<file path="config.mk">
export PLATFORM = ihp-sg13g2
export DESIGN_NAME = writeback_arbiter
export DESIGN_NICKNAME = d
export VERILOG_FILES = /design/src/rtl/writeback_arbiter.sv
export SDC_FILE = /design/constraint.sdc
export NUM_CORES = 1
export LEC_CHECK = 0
export ABC_CLOCK_PERIOD_IN_PS = 1500
export BUFFER_PORTS_ARGS = -buffer_cell sg13g2_buf_2
export CORE_MARGIN = 20
export CORE_UTILIZATION = 55
export CTS_CLUSTER_DIAMETER = 40
export CTS_CLUSTER_SIZE = 8
export DETAILED_ROUTE_END_ITERATION = 7
export HOLD_SLACK_MARGIN = 0.02
export PLACE_DENSITY_LB_ADDON = 0.08
export SYNTH_ARGS = -nofsm -noshare
export SYNTH_HDL_FRONTEND = slang
export SYNTH_SLANG_ARGS = --single-unit
</file>
<file path="constraint.sdc">
create_clock -name clk -period 1.5 [get_ports clk]
set_clock_uncertainty 0.15 [all_clocks]
set_input_delay 0.15 -clock clk [delete_from_list [all_inputs] [get_ports clk]]
set_output_delay 0.15 -clock clk [all_outputs]
set_load 0.05 [all_outputs]
</file>
<file path="src/rtl/writeback_arbiter.sv">
// writeback_arbiter
//
// Write-back stage feeding the register file's single write port. Single-cycle
// ALU results always win the port; load results are buffered in a small
// circular FIFO and drained whenever no ALU write occupies the cycle. The
// ALU result is the newer write, so an ALU write kills any queued load to the
// same destination.
//
// Ports:
//   clk, rst                 clock, asynchronous active-high reset
//   alu_valid/alu_rd/alu_data  ALU result, no backpressure
//   mem_valid/mem_rd/mem_data  load result offer; accepted when mem_ready
//   mem_ready                FIFO can accept (low in reset and when full)
//   write_address/_data/_enable  registered write-port triple
//   pending_mask             destinations queued (live) or staged; bit 0 is 0

module writeback_arbiter #(
    parameter int DEPTH = 4
) (
    input  logic        clk,
    input  logic        rst,
    input  logic        alu_valid,
    input  logic [4:0]  alu_rd,
    input  logic [31:0] alu_data,
    input  logic        mem_valid,
    output logic        mem_ready,
    input  logic [4:0]  mem_rd,
    input  logic [31:0] mem_data,
    output logic [4:0]  write_address,
    output logic [31:0] write_data,
    output logic        write_enable,
    output logic [31:0] pending_mask
);

    localparam int PTR_W = $clog2(DEPTH);
    localparam int CNT_W = $clog2(DEPTH) + 1;

    logic [4:0]       fifo_rd_q   [DEPTH];
    logic [31:0]      fifo_data_q [DEPTH];
    logic [DEPTH-1:0] live_q;
    logic [PTR_W-1:0] rd_ptr_q;
    logic [PTR_W-1:0] wr_ptr_q;
    logic [CNT_W-1:0] count_q;
    logic [CNT_W-1:0] count_d;

    logic [4:0]  write_address_q, write_address_d;
    logic [31:0] write_data_q,    write_data_d;
    logic        write_enable_q,  write_enable_d;

    logic full, empty, alu_eff, push, pop, push_live;

    assign full      = (count_q == CNT_W'(DEPTH));
    assign empty     = (count_q == '0);
    assign mem_ready = !rst && !full;
    assign alu_eff   = alu_valid && (alu_rd != 5'd0);
    assign push      = mem_valid && mem_ready;
    // Pop decision uses pre-edge occupancy, so a load pushed into an empty
    // FIFO cannot be popped on the same edge.
    assign pop       = !alu_eff && !empty;
    // A load to x0, or one overtaken by a same-cycle ALU write, is queued dead.
    assign push_live = (mem_rd != 5'd0) && !(alu_eff && (alu_rd == mem_rd));

    always_comb begin
        write_address_d = write_address_q;
        write_data_d    = write_data_q;
        write_enable_d  = 1'b0;
        count_d         = count_q;
        if (alu_eff) begin
            write_address_d = alu_rd;
            write_data_d    = alu_data;
            write_enable_d  = 1'b1;
        end else if (pop) begin
            // Dead entries still load address/data but do not enable the write.
            write_address_d = fifo_rd_q[rd_ptr_q];
            write_data_d    = fifo_data_q[rd_ptr_q];
            write_enable_d  = live_q[rd_ptr_q];
        end
        case ({push, pop})
            2'b10:   count_d = count_q + 1'b1;
            2'b01:   count_d = count_q - 1'b1;
            default: count_d = count_q;
        endcase
    end

    // Control state and the staged write: cleared by reset so nothing partial
    // is ever emitted after a mid-operation reset.
    always_ff @(posedge clk or posedge rst) begin
        if (rst) begin
            live_q          <= '0;
            rd_ptr_q        <= '0;
            wr_ptr_q        <= '0;
            count_q         <= '0;
            write_address_q <= '0;
            write_data_q    <= '0;
            write_enable_q  <= 1'b0;
        end else begin
            for (int i = 0; i < DEPTH; i++) begin
                if (alu_eff && (fifo_rd_q[i] == alu_rd)) begin
                    live_q[i] <= 1'b0;
                end
            end
            // Clearing live on pop keeps pending_mask a plain OR over live bits.
            if (pop) begin
                live_q[rd_ptr_q] <= 1'b0;
                rd_ptr_q         <= rd_ptr_q + 1'b1;
            end
            if (push) begin
                live_q[wr_ptr_q] <= push_live;
                wr_ptr_q         <= wr_ptr_q + 1'b1;
            end
            count_q         <= count_d;
            write_address_q <= write_address_d;
            write_data_q    <= write_data_d;
            write_enable_q  <= write_enable_d;
        end
    end

    // Payload storage needs no reset: an entry is only observed while live
    // or once popped after being written.
    always_ff @(posedge clk) begin
        if (push) begin
            fifo_rd_q[wr_ptr_q]   <= mem_rd;
            fifo_data_q[wr_ptr_q] <= mem_data;
        end
    end

    always_comb begin
        pending_mask = '0;
        for (int i = 0; i < DEPTH; i++) begin
            if (live_q[i]) begin
                pending_mask[fifo_rd_q[i]] = 1'b1;
            end
        end
        if (write_enable_q) begin
            pending_mask[write_address_q] = 1'b1;
        end
        pending_mask[0] = 1'b0;
    end

    assign write_address = write_address_q;
    assign write_data    = write_data_q;
    assign write_enable  = write_enable_q;

endmodule

</file>
# --- Word-level counts from Yosys, hierarchy flattened ---
# Memory sizes are Yosys's and may differ from the RTL's.
# Cells that the tools add are included.
word_totals:
  n_memories: 2
  ff_bits: 49
  elab_cells: 105
  ram_bits: 148
classes:
  magnitude_cmp: 14
  n_mux: 37
  n_addsub: 4
  eq_ne: 8
  reduce_logical: 27
  bitwise: 6
memory_table:
  columns: ["name", "depth", "word_bits", "rd", "rd_clocked_by_memory_dff", "wr", "line_no", "text"]
  rows:
  - ["fifo_data_q", 4, 32, 1, 0, 1, "39", "logic [31:0] fifo_data_q [DEPTH];"]
  - ["fifo_rd_q", 4, 5, 5, 0, 1, "38", "logic [4:0] fifo_rd_q [DEPTH];"]
ops:
  columns: ["operator", "count"]
  rows:
  - ["two-way mux 32 bit", 7]
  - ["bitwise OR 32 bit", 4]
  - ["less-than comparator 5 x 6 -> 1 bit, second input constant", 5]
  - ["demux 1 bit (select 5 bit)", 5]
  - ["== test 5 bit", 5]
  - ["greater-or-equal comparator 5 x 1 -> 1 bit, second input constant", 5]
  - ["logical AND 1 bit", 17]
  - ["two-way mux 1 bit", 16]
  - ["two-way mux 5 bit", 2]
  - ["nonzero test 5 bit", 2]
  - ["two-way mux 4 bit", 2]
  - ["less-than comparator 2 x 3 -> 1 bit, second input constant", 2]
  - ["case mux 3 bit (2 select lines)", 1]
  - ["zero test 1 bit", 5]
  - ["adder 2 x 1 -> 2 bit, second input constant", 2]
  - ["AND 4 bit", 1]
  - ["bitwise mux 4 bit", 1]
  - ["demux 1 bit (select 2 bit)", 2]
  - ["greater-or-equal comparator 2 x 1 -> 1 bit, second input constant", 2]
  - ["NOT 4 bit", 1]
  - ["nonzero test 2 bit", 2]
  - ["adder 3 x 1 -> 3 bit, second input constant", 1]
  - ["== test 3 bit, second input constant", 1]
  - ["zero test 3 bit", 1]
  - ["4 further kinds", 4]

# --- Logic depth before layout (Yosys ltp) ---
# Gate-level depths: netlist of run 1.
# An unclocked memory read counts as a cell.
logic_depth:
  word_depth: 14
  depth_mapped: 8
  mapped_depth_nobuf: 5

# --- Worst setup path after synthesis of run 1 ---
# Ideal clock, no wire load.
synth_path:
  kind: "reg-to-output"
  start: "register write_address_q[2], in the netlist write_address[2]"
  end: "output pending_mask[18]"
  path_buffers: 2
  setup_slack_ns: 0.072
  stages_incl_launch_ff: 7
  t_required_ns: 1.200
  arrival_ns: 1.128
  path_cell_list: "dfrbpq_1 -> buf_1 -> nor2b_1 -> and2_1 -> buf_1 -> a22oi_1 -> nand3_1"
synth_via:
  elab_chain_cells: 6
synth_rtl:
  columns: ["item", "line_no", "text"]
  rows:
  - ["from (decl)", "46", "logic [4:0] write_address_q, write_address_d;"]
  - ["from (signal assigned)", "112", "write_address_q <= write_address_d;"]
  - ["less-than comparator 5 x 6 -> 1 bit (implied by the code) / greater-or-equal comparator 5 x 1 -> 1 bit (equally long branches)", "135", "pending_mask[write_address_q] = 1'b1;"]
  - ["logical AND 1 bit (implied by the code)", "135", null]
  - ["two-way mux 1 bit (implied by the code)", "135", null]
  - ["demux 1 bit (select 5 bit) (*)", "135", null]
  - ["bitwise OR 32 bit (no source line) (*)", null, null]
  - ["two-way mux 32 bit (*)", "134", "if (write_enable_q) begin"]
  - ["to (decl)", "32", "output logic [31:0] pending_mask"]
# Every way passes the cells marked *; elsewhere a longest branch is shown, timed or not.

# --- Worst setup path in the final report of run 1 ---
layout_path:
  start: "register live_q[1]"
  end: "output pending_mask[24]"
layout_via:
  elab_chain_cells: 7
layout_rtl:
  columns: ["item", "line_no", "text"]
  rows:
  - ["from (decl)", "40", "logic [DEPTH-1:0] live_q;"]
  - ["from (signal, indexed assignment)", "108", "live_q[wr_ptr_q] <= push_live;"]
  - ["two-way mux 32 bit (*)", "130", "if (live_q[i]) begin"]
  - ["bitwise OR 32 bit (no source line)", null, null]
  - ["two-way mux 32 bit (*)", "130", null]
  - ["bitwise OR 32 bit (no source line)", null, null]
  - ["two-way mux 32 bit (*)", "130", null]
  - ["bitwise OR 32 bit (no source line)", null, null]
  - ["two-way mux 32 bit (*)", "134", null]
# Marks and branches as above.

==> flow_summary_export.csv, run 1 <==
group,metric,value,unit
drt,avgRoutedWirePerCell,29.1,um
critical_path,end_kind,"output port",
yosys,avgSynthCellArea,20.6,um^2
clocking,cts.sinks,197,
power,p_leak,786,nW
drt,num_vias,8637,
place,place_congestion,0.557,
yosys,netlist.area_leader.share,49.5,%
floorplanning,io_pins,149,
clocking,clockBufferDepth,3,
power,p_per_area,1020,nW/um^2
timing,tightest_slew,296,ps
timing,fin_crit,1490,ps
clocking,root_buffer,"buf_8",
timing,setup_tns,0,ps
cells_and_area,insertedDiodeCount,0,
power,p_seq_share,44.7,%
timing,slew_violations,0,
critical_path,critPathArrivalTime,1190,ps
critical_path,cp.required,1200,ps
timing,slew_headroom,88.2,%
timing,hold_viol_final,0,
yosys,synthFlopType,"dfrbpq_1",
cells_and_area,post-route-util,74.1,%
timing,finalCritPeriodShare,99.6,%
global_route,antenna_found_initial,0,
flow_run,maxCapViolations,0,
global_route,grt_pass1_wl,62.6,mm
floorplanning,die_h,228,um
floorplanning,rows,49,
power,switching_share,28.2,%
power,ir_drop,21100,uV
clocking,path_clk_slew,30,ps
timing,grt_setup_unrepaired,"yes",
yosys,yosysTopAreaCell,"dfrbpq_1",
global_route,grt_pass1_vias,8892,
critical_path,start_kind,"flop",
yosys,yosysMostFrequentCell,"dfrbpq_1",
outcome,failed_checks,"fanout limit",
floorplanning,core,34800,um^2
timing,drv_fanout,1,
clocking,cts_tree,"done",
drt,dr.pass1.iters,4,
place,port-buffer-count,147,
yosys,syn_area,19500,um^2
yosys,synth-seq-cells,197,
cells_and_area,nFillCells,1488,
yosys,synthTopCellsByArea,"dfrbpq_1 (50%), mux2_1 (14%), mux4_1 (7.4%), a22oi_1 (3.6%), nand2_1 (2.9%)",
floorplanning,die-area,52100,um^2
timing,setup_viol,0,
power,p_int,18.9,mW
critical_path,path_class,"flop to output port",
yosys,ys_seq_area_share,49.5,%
power,clkPwrFrac,18.1,%
global_route,gr-usage-all-layers,10.4,%
critical_path,cp_max_fo,7,
clocking,clock_latency,370,ps
power,switching_power,7.45,mW
floorplanning,start_util,56.0,%
yosys,ys_top_cells_by_count,"dfrbpq_1 (197), mux2_1 (148), nand2_1 (79)",
power,p_comb_share,37.2,%
cells_and_area,drive_gt1_share,26.0,%
clocking,cts_made_buffers,49,
floorplanning,taps,0,
drt,via_per_inst,6.03,
floorplanning,die_w,228,um
min_path,min-delay-path-class,"input port to flop",
global_route,grt_max_degree,17,
yosys,yosysWarnings,1,
drt,drtAntennaViolNets,0,
cells_and_area,area_delta_synth_final,32.2,%
global_route,gr-total-overflow,0,
timing,max_freq,0.669,GHz
yosys,syn_inst,944,
yosys,synth.distinct_cells,37,
clocking,ctsHtreeMaxLevel,5,
cells_and_area,fin_nets,1507,
drt,first_iter_violations,554,
drt,drt-total-wl,41.7,mm
drt,drc,0,
place,dp_hpwl,30.7,mm
outcome,status,"finished with violations",
## metrics by stage
stage               instance area, um^2  hold slack [ps]  worst slack [ps]  cells  total power [mW]
CTS                               25100             27.6             -20.0   1403              25.8
detailed placement                21600              161              80.3   1254              20.2
floorplan                         20500             95.6              71.6   1091              18.0
finish                            25800             50.3              5.34   1432              26.4
global route                      25800             51.3             -62.2   1432              27.5
global placement                  21600              158              88.8   1254              20.0
## placed cells by master, fill, tap and decap left out, types with 46 or more instances in the layout
cell             n
o21ai_1         46
buf_8           78
dfrbpq_1       169
mux2_1         148
buf_2          141
a22oi_1         65
dlygate4sd3_1   75
tiehi          148
nand2_1         77
buf_1          101
## path summary, 6_finish.rpt
path | from | to | slack [ps] | cells after the start
setup / recovery | live_q[1]$_DFF_PP0_ | pending_mask[24] | 5 | 6
hold / removal | alu_rd[1] | write_address[1]$_DFFE_PP0P_ | 50 | 4
setup reg to reg | count_q[0]$_DFFE_PP0P_ | fifo_data_q[2][21]$_DFFE_PP_ | 140 | 6
hold reg to reg | fifo_data_q[3][21]$_DFFE_PP_ | fifo_data_q[3][21]$_DFFE_PP_ | 160 | 1
max in group asynchronous | rst | write_data[30]$_DFFE_PP0P_ | 390 | 4
min in group asynchronous | rst | write_data[15]$_DFFE_PP0P_ | 500 | 3
## sequential cells by signal (all words and copies together) (netlist names)
register and count:
fifo_data_q 128, write_data 32, rd_ptr_q 2, count_q 3, write_enable 1, write_address 5
fifo_rd_q 20, live_q 4, wr_ptr_q 2
## repair_timing
| item | in CTS | in global routing |
|---|---|---|
| setup endpoints to repair | 31 | 31 |
| hold buffers | 75 | 0 |
| resized for setup | 135 | 58 |
| setup buffers | 20 | 30 |
| pin swaps | 23 | 50 |
| gates cloned | 0 | 0 |
| endpoints found under the hold margin | 191 | 0 |
## area by class of cell
cell class	count	area, um^2	area share, %
flip-flops and latches	197	9700	37.7
multi-input cells	616	8560	33.2
repair buffers	390	4700	18.3
clock buffers	49	1500	5.84
tie cells	149	1080	4.20
inverters	26	174	0.676
clock inverters	5	27.2	0.106
## power by group through the flow
stage / Sequential [mW] / Clock (mW) / Combinational [mW]
2_1_floorplan: 12.0 / 0 / 6.10
3_3_place_gp: 11.7 / 0 / 8.30
3_5_place_dp: 11.8 / 0 / 8.41
4_1_cts: 11.8 / 4.82 / 9.19
5_1_grt: 12.0 / 5.03 / 10.5
6_report: 11.8 / 4.77 / 9.81
## layer usage
metal	up-vias	GRT usage [%]	share of wire, %	routed length [um]
Metal1	4396	-	-	-
Metal4	24	0.687	5.4	2260
Metal3	303	15.7	42	17400
Metal2	3914	26.5	53	22000
Metal5	-	0	0.18	74
## worst max-delay path, stage by stage (launching register included)
cell,delay (ps)
dfrbpq_2,200
inv_1,60
nor3_1,50
buf_2,130
a22oi_1,110
nand3_1,150
buf_8,130
## logic make-up after synthesis
kind of cell / share of synthesized area (%)
AO/OA/AOI/OAI: 7.87
AND/OR/NAND/NOR: 11.3
flip-flops: 49.5
multiplexers: 21.2
other: 0.0745
XOR/XNOR: 2.24
buffers and inverters: 7.79
No activity file was read; power rests on OpenSTA's default activity.
==> inputs of run 2 (changes only) <==
--- a/config.mk
+++ b/config.mk
@@ -5,6 +5,7 @@
 export SDC_FILE = /design/constraint.sdc
 export NUM_CORES = 1
 export LEC_CHECK = 0
+export ABC_AREA = 1
 export ABC_CLOCK_PERIOD_IN_PS = 1500
 export BUFFER_PORTS_ARGS = -buffer_cell sg13g2_buf_2
 export CORE_MARGIN = 20
==> run 2 against run 1 <==
The run ends with fanout limit, setup timing unresolved. Clock power barely moved. Fmax shrank 7.2%. Die area shrank 1.6%. Combinational power down 12%. Highest routed layer unchanged.
==> flow_summary_export.csv, run 2 <==
group,metric,value,unit
timing,whs,67.0,ps
timing,max_freq,0.621,GHz
cells_and_area,fin_nets,1849,
floorplanning,die_h,226,um
place,place_congestion,0.549,
floorplanning,io_pins,149,
critical_path,cp.required,1200,ps
critical_path,cp_max_fo,4,
yosys,ys_top_cells_by_count,"dfrbpq_1 (197), nand2_1 (159), nor2_1 (128)",
clocking,cts_made_buffers,49,
global_route,grt_pass1_wl,72.9,mm
place,place_inst,1570,
yosys,yosysTopAreaCell,"dfrbpq_1",
cells_and_area,multi_input_area,7850,um^2
timing,fin_crit,1610,ps
timing,finalCritPeriodShare,107,%
timing,grt_setup_unrepaired,"yes",
global_route,grt_max_degree,17,
critical_path,end_kind,"output port",
timing,slew_violations,0,
critical_path,cp.buffers_inverters,3,
global_route,antenna_found_initial,0,
clocking,clock_latency,370,ps
floorplanning,start_util,56.7,%
timing,setup_viol,24,
global_route,gr-usage-all-layers,12.2,%
outcome,failed_checks,"fanout limit, setup timing",
floorplanning,core,33700,um^2
yosys,synth_comb_area_leader,"simple AND/OR/NAND/NOR gates",
floorplanning,die-area,51200,um^2
place,dp_hpwl,34.2,mm
clocking,root_buffer,"buf_8",
timing,tightest_slew,269,ps
yosys,syn_area,19100,um^2
yosys,ys_seq_area_share,50.5,%
yosys,avgSynthCellArea,15.7,um^2
cells_and_area,area_delta_synth_final,38.0,%
yosys,netlist.area_leader.share,50.5,%
yosys,synthXorXnorAreaFrac,2.20,%
critical_path,start_kind,"flop",
min_path,hold_path_end,"write_address[2]$_DFFE_PP0P_",
cells_and_area,top_register,"fifo_data_q",
global_route,gr-total-overflow,0,
flow_run,maxCapViolations,0,
critical_path,cpLargestDelayFamily,"buffers and inverters",
cells_and_area,seqCellArea,9700,um^2
critical_path,reg2reg_depth,9,
place,port-buffer-count,147,
drt,num_vias,10600,
timing,slew_headroom,89.3,%
yosys,synth.distinct_cells,31,
critical_path,r2r_end,"fifo_data_q[1][1]$_DFFE_PP_",
place,place_area,21600,um^2
yosys,synth.area.mux_share,0,%
cells_and_area,final_cells,1774,
timing,hold_viol_final,0,
global_route,grt_pass1_vias,10400,
critical_path,slowest_delay,220,ps
yosys,syn_inst,1220,
outcome,status,"finished with violations",
cells_and_area,drive_gt1_share,25.1,%
yosys,yosysMostFrequentCell,"dfrbpq_1",
critical_path,crit_slowest_cell,"dfrbpq_2",
drt,drtAntennaViolNets,0,
cells_and_area,insertedDiodeCount,0,
yosys,synthFlopType,"dfrbpq_1",
clocking,cts.sinks,197,
power,ir_drop,11400,uV
critical_path,r2r-start,"count_q[1]$_DFFE_PP0P_",
timing,setup_tns,-620,ps
yosys,synthTopCellsByArea,"dfrbpq_1 (51%), a22oi_1 (7.0%), nand2_1 (6.0%), o21ai_1 (6.0%), nor2_1 (4.9%)",
clocking,ctsHtreeMaxLevel,5,
drt,drt-total-wl,48.4,mm
drt,avgRoutedWirePerCell,27.3,um
yosys,synth-compound-area-share,17.6,%
min_path,whs_path_depth,4,
yosys,synth-simple-area-share,19.6,%
clocking,clockBufferDepth,3,
cells_and_area,final_area,26400,um^2
min_path,min-delay-path-class,"input port to flop",
power,p_leak,695,nW
cells_and_area,final_cell_mix,"dfrbpq_1 (169), buf_2 (159), nand2_1 (148), tiehi (148), buf_1 (128)",
cells_and_area,nFillCells,1362,
floorplanning,die_w,226,um
drt,drc,0,
floorplanning,taps,0,
timing,drv_fanout,1,
drt,dr.pass1.iters,5,
drt,via_per_inst,5.98,
power,p_per_area,953,nW/um^2
yosys,synth-seq-cells,197,
min_path,hp-start,"alu_rd[2]",
clocking,cts_tree,"done",
clocking,path_clk_slew,30,ps
floorplanning,rows,48,
cells_and_area,largest_reg_flops,128,
critical_path,critPathArrivalTime,1310,ps
yosys,yosysWarnings,1,
timing,worst_slack,-110,ps
critical_path,path_class,"flop to output port",
drt,first_iter_violations,694,
critical_path,crit_chain,"buf_8 -> nand3_1 -> buf_4 -> nor2_2 -> a221oi_1 -> nand3_1 -> buf_8",
critical_path,reg2reg_slack,110,ps
cells_and_area,final_common_cell,"dfrbpq_1",
==> run 2: cell types whose count changed after synthesis, moves of 36 or more <==
cell and delta:
mux4_1 -38, nor2_1 +115, nor2b_1 -36, a22oi_1 +58, inv_1 +72, a21oi_1 +42
o21ai_1 +81, mux2_1 -148, nand2_1 +80
==> run 2: worst reg2reg max path: stages, from the launching register on <==
cell	delay, ps
dfrbpq_1	210
nor2_2	70
nand2_1	40
nand3_1	70
buf_4	100
nor3_2	110
buf_1	210
buf_1	180
nor2_1	60
a21oi_1	70
==> run 2: worst max-delay path by stage <==
| stage | start | endpoint | cells after the start |
|---|---|---|---|
| after floorplan | write_address[3]$_DFFE_PP0P_ | pending_mask[16] | 6 |
| after global placement | alu_rd[3] | write_data[1]$_DFFE_PP0P_ | 7 |
| after detailed placement | count_q[0]$_DFFE_PP0P_ | fifo_data_q[2][27]$_DFFE_PP_ | 9 |
| after CTS | fifo_rd_q[2][0]$_DFFE_PP_ | pending_mask[28] | 6 |
| after global routing | fifo_rd_q[0][4]$_DFFE_PP_ | pending_mask[28] | 7 |
| final | fifo_rd_q[0][2]$_DFFE_PP_ | pending_mask[28] | 7 |
==> run 2: kinds of logic after synthesis <==
kind of cell              Yosys count
DFF                               197
AOI/OAI and AO/OA                 340
buffers and inverters             201
and+or+nand+nor                   451
other                               2
xor gates and xnor gates           29
==> run 2: power breakdown <==
group          internal (mW)  switching (mW)
combinational           3.49            5.15
clock                   3.17            1.61
sequential              10.6            1.15
total                   17.2            7.91
==> run 2: per-layer routing <==
layer	up-vias	global-route usage, %	wire [um]	share of wire, %
Metal1	5276	-	-	-
Metal2	4829	31.2	24700	51
Metal3	496	18.4	20400	42
Metal4	13	0.326	3230	6.7
Metal5	-	0.0812	118	0.24
==> run 2: stage by stage <==
stage	setup slack [ps]	total power [mW]	utilization, %
after floorplan	39.6	16.3	-
after CTS	-28.1	24.4	76.2
after global placement	37.2	18.4	64.2
after global routing	-189	26.3	78.2
after detailed placement	-12.7	18.6	64.2
final	-110	25.1	78.2
==> run 2: final cells by class <==
cell class	count	area share, %
flip-flops and latches	197	36.8
multi-input cells	820	29.8
repair buffers	454	20.8
clock buffers	49	5.71
tie cells	149	4.10
inverters	100	2.67
clock inverters	5	0.103
==> run 2: what timing repair did <==
item                                    4_1_cts  5_1_grt
endpoints found under the setup margin       40       91
setup buffers                                57       29
pin swaps                                    32       51
endpoints found under the hold margin       194        0
resized for setup                           171       81
hold buffers                                 75        0
==> inputs of run 3 (changes only) <==
--- a/config.mk
+++ b/config.mk
@@ -9,7 +9,7 @@
 export ABC_CLOCK_PERIOD_IN_PS = 1500
 export BUFFER_PORTS_ARGS = -buffer_cell sg13g2_buf_2
 export CORE_MARGIN = 20
-export CORE_UTILIZATION = 55
+export CORE_UTILIZATION = 58
 export CTS_CLUSTER_DIAMETER = 40
 export CTS_CLUSTER_SIZE = 8
 export DETAILED_ROUTE_END_ITERATION = 7
==> run 3 against run 2 <==
The run still ends with fanout limit, setup timing unresolved. Via count is 2.2% higher. Register-to-register slack worse by 60 ps. Sequential power hardly changed. Sequential share of layout area is 0.15 points higher. Final cell count is 0.68% higher. Sequential cell count stayed put. Die area is 4.3% lower. Global-route usage is 0.30 points higher. Wire length hardly changed. Fmax is 0.33% lower.
==> flow_summary_export.csv, run 3 (same netlist as run 2, synthesis figures left out) <==
group,metric,value,unit
cells_and_area,final_cell_mix,"dfrbpq_1 (167), buf_2 (159), buf_1 (154), tiehi (148), nand2_1 (145)",
global_route,gr-total-overflow,0,
cells_and_area,top_register,"fifo_data_q",
clocking,ctsHtreeMaxLevel,5,
drt,via_per_inst,6.08,
clocking,cts_tree,"done",
timing,hold_viol_final,0,
outcome,status,"finished with violations",
power,ir_drop,14400,uV
drt,dr.pass1.iters,5,
global_route,grt_use_metal2,32.1,%
cells_and_area,final_common_cell,"dfrbpq_1",
floorplanning,die_h,221,um
critical_path,cp.required,1200,ps
global_route,grt_use_metal4,0.489,%
flow_run,maxCapViolations,0,
clocking,cts_made_buffers,49,
cells_and_area,largest_reg_flops,128,
place,dp_hpwl,33.7,mm
drt,avgRoutedWirePerCell,27.1,um
timing,max_freq,0.619,GHz
timing,setup_viol,29,
clocking,path_clk_slew,30,ps
cells_and_area,insertedDiodeCount,0,
critical_path,start_kind,"flop",
power,p_per_area,955,nW/um^2
global_route,antenna_found_initial,0,
floorplanning,start_util,59.4,%
drt,drt-total-wl,48.4,mm
place,place_ws,63.0,ps
clocking,cts.sinks,197,
cells_and_area,area_delta_synth_final,37.5,%
cells_and_area,fin_nets,1861,
timing,grt_setup_unrepaired,"yes",
global_route,grt_pass1_vias,10300,
timing,fin_crit,1620,ps
power,switching_share,31.7,%
min_path,min-delay-path-class,"input port to flop",
power,power,25.1,mW
global_route,busiest_layer,"Metal2",
timing,tightest_slew,331,ps
timing,drv_fanout,1,
timing,worst_slack,-115,ps
place,port-buffer-count,147,
global_route,grt_pass1_wl,71.1,mm
power,switching_power,7.97,mW
drt,drc,0,
clocking,clockBufferDepth,3,
drt,drtAntennaViolNets,0,
drt,first_iter_violations,752,
floorplanning,taps,0,
floorplanning,io_pins,149,
floorplanning,core,32100,um^2
critical_path,critPathArrivalTime,1320,ps
timing,finalCritPeriodShare,108,%
cells_and_area,nFillCells,1191,
power,p_seq_share,46.6,%
critical_path,cp_max_fo,5,
clocking,root_buffer,"buf_8",
outcome,failed_checks,"fanout limit, setup timing",
floorplanning,die_w,221,um
global_route,grt_max_degree,17,
power,clkPwrFrac,19.0,%
power,p_leak,611,nW
global_route,gr-usage-metal3,18.8,%
power,p_comb_share,34.5,%
clocking,clock_latency,380,ps
power,p_int,17.1,mW
cells_and_area,drive_gt1_share,24.8,%
floorplanning,die-area,49000,um^2
floorplanning,rows,47,
timing,slew_headroom,86.8,%
cells_and_area,post-route-util,81.7,%
critical_path,end_kind,"output port",
global_route,gr-usage-all-layers,12.5,%
timing,slew_violations,0,
place,place_congestion,0.554,
critical_path,path_class,"flop to output port",
drt,num_vias,10900,
run 3: cell count changes in the layout (fill, tap and decap cells not counted), sizes merged:
cell	change
buf	+11
dlygate4sd3	+1
run 3: worst paths after layout:
kind                                           endpoint                        start  cells past startpoint  slack, ps
max                                    pending_mask[30]          live_q[3]$_DFF_PP0_                      8       -120
min                        write_address[3]$_DFFE_PP0P_                    alu_rd[0]                      5         80
min in group asynchronous           live_q[0]$_DFF_PP0_                          rst                      3        260
max reg2reg                      count_q[2]$_DFFE_PP0P_       count_q[1]$_DFFE_PP0P_                     13         50
max in group asynchronous    write_data[29]$_DFFE_PP0P_                          rst                      6        160
min reg2reg                 fifo_data_q[0][6]$_DFFE_PP_  fifo_data_q[0][6]$_DFFE_PP_                      2        140
run 3: final cells by class:
class                           instances  area (um^2)  area share, %
Sequential cell                       197         9710           36.9
Multi-Input combinational cell        820         7890           30.0
Timing Repair Buffer                  466         5400           20.6
Clock buffer                           49         1500           5.73
Tie cell                              149         1080           4.12
Inverter                              100          664           2.53
Clock inverter                          5         27.2          0.104
run 3: metrics by stage:
| step | cells | setup TNS [ps] | hold WS, ps | area [um^2] |
|---|---|---|---|---|
| after detailed placement | 1562 | 0 | 133 | 21400 |
| after CTS | 1746 | -300 | 39.8 | 25600 |
| after global routing | 1786 | -4440 | 108 | 26300 |
| final | 1786 | -1320 | 82.9 | 26300 |
| after floorplan | 1367 | 0 | 99.4 | 20200 |
| after global placement | 1562 | 0 | 128 | 21400 |
run 3: worst max-delay path: stages, from the launching register on:
cell and delay, ps:
dfrbpq_2 200, inv_4 50, buf_1 80, nor3_2 140, buf_2 140, buf_1 80
a22oi_1 110, nand2_2 60, buf_8 90
run 3: routing by layer:
metal   share of wire (%)  wire length (um)  vias to the layer above
Metal4                8.2              3980                       15
Metal5              0.058                28                        -
Metal1                  -                 -                     5284
Metal3                 41             20000                      589
Metal2                 50             24400                     4963
run 3: what timing repair did:
action                                 CTS  global route
setup endpoints to repair               31            89
pin swaps                               44            67
gates resized for setup                166            80
endpoints found under the hold margin  193             0
hold buffers                            76             0
setup buffers                           61            42
run 3: power groups by stage:
stage          Combinational, mW  Sequential, mW  Clock, mW
3_3_place_gp                6.72            11.6          0
5_1_grt                     9.31            11.9       5.02
6_report                    8.65            11.7       4.76
4_1_cts                     7.95            11.6       4.78
3_5_place_dp                6.88            11.6          0
2_1_floorplan               4.43            11.9          0
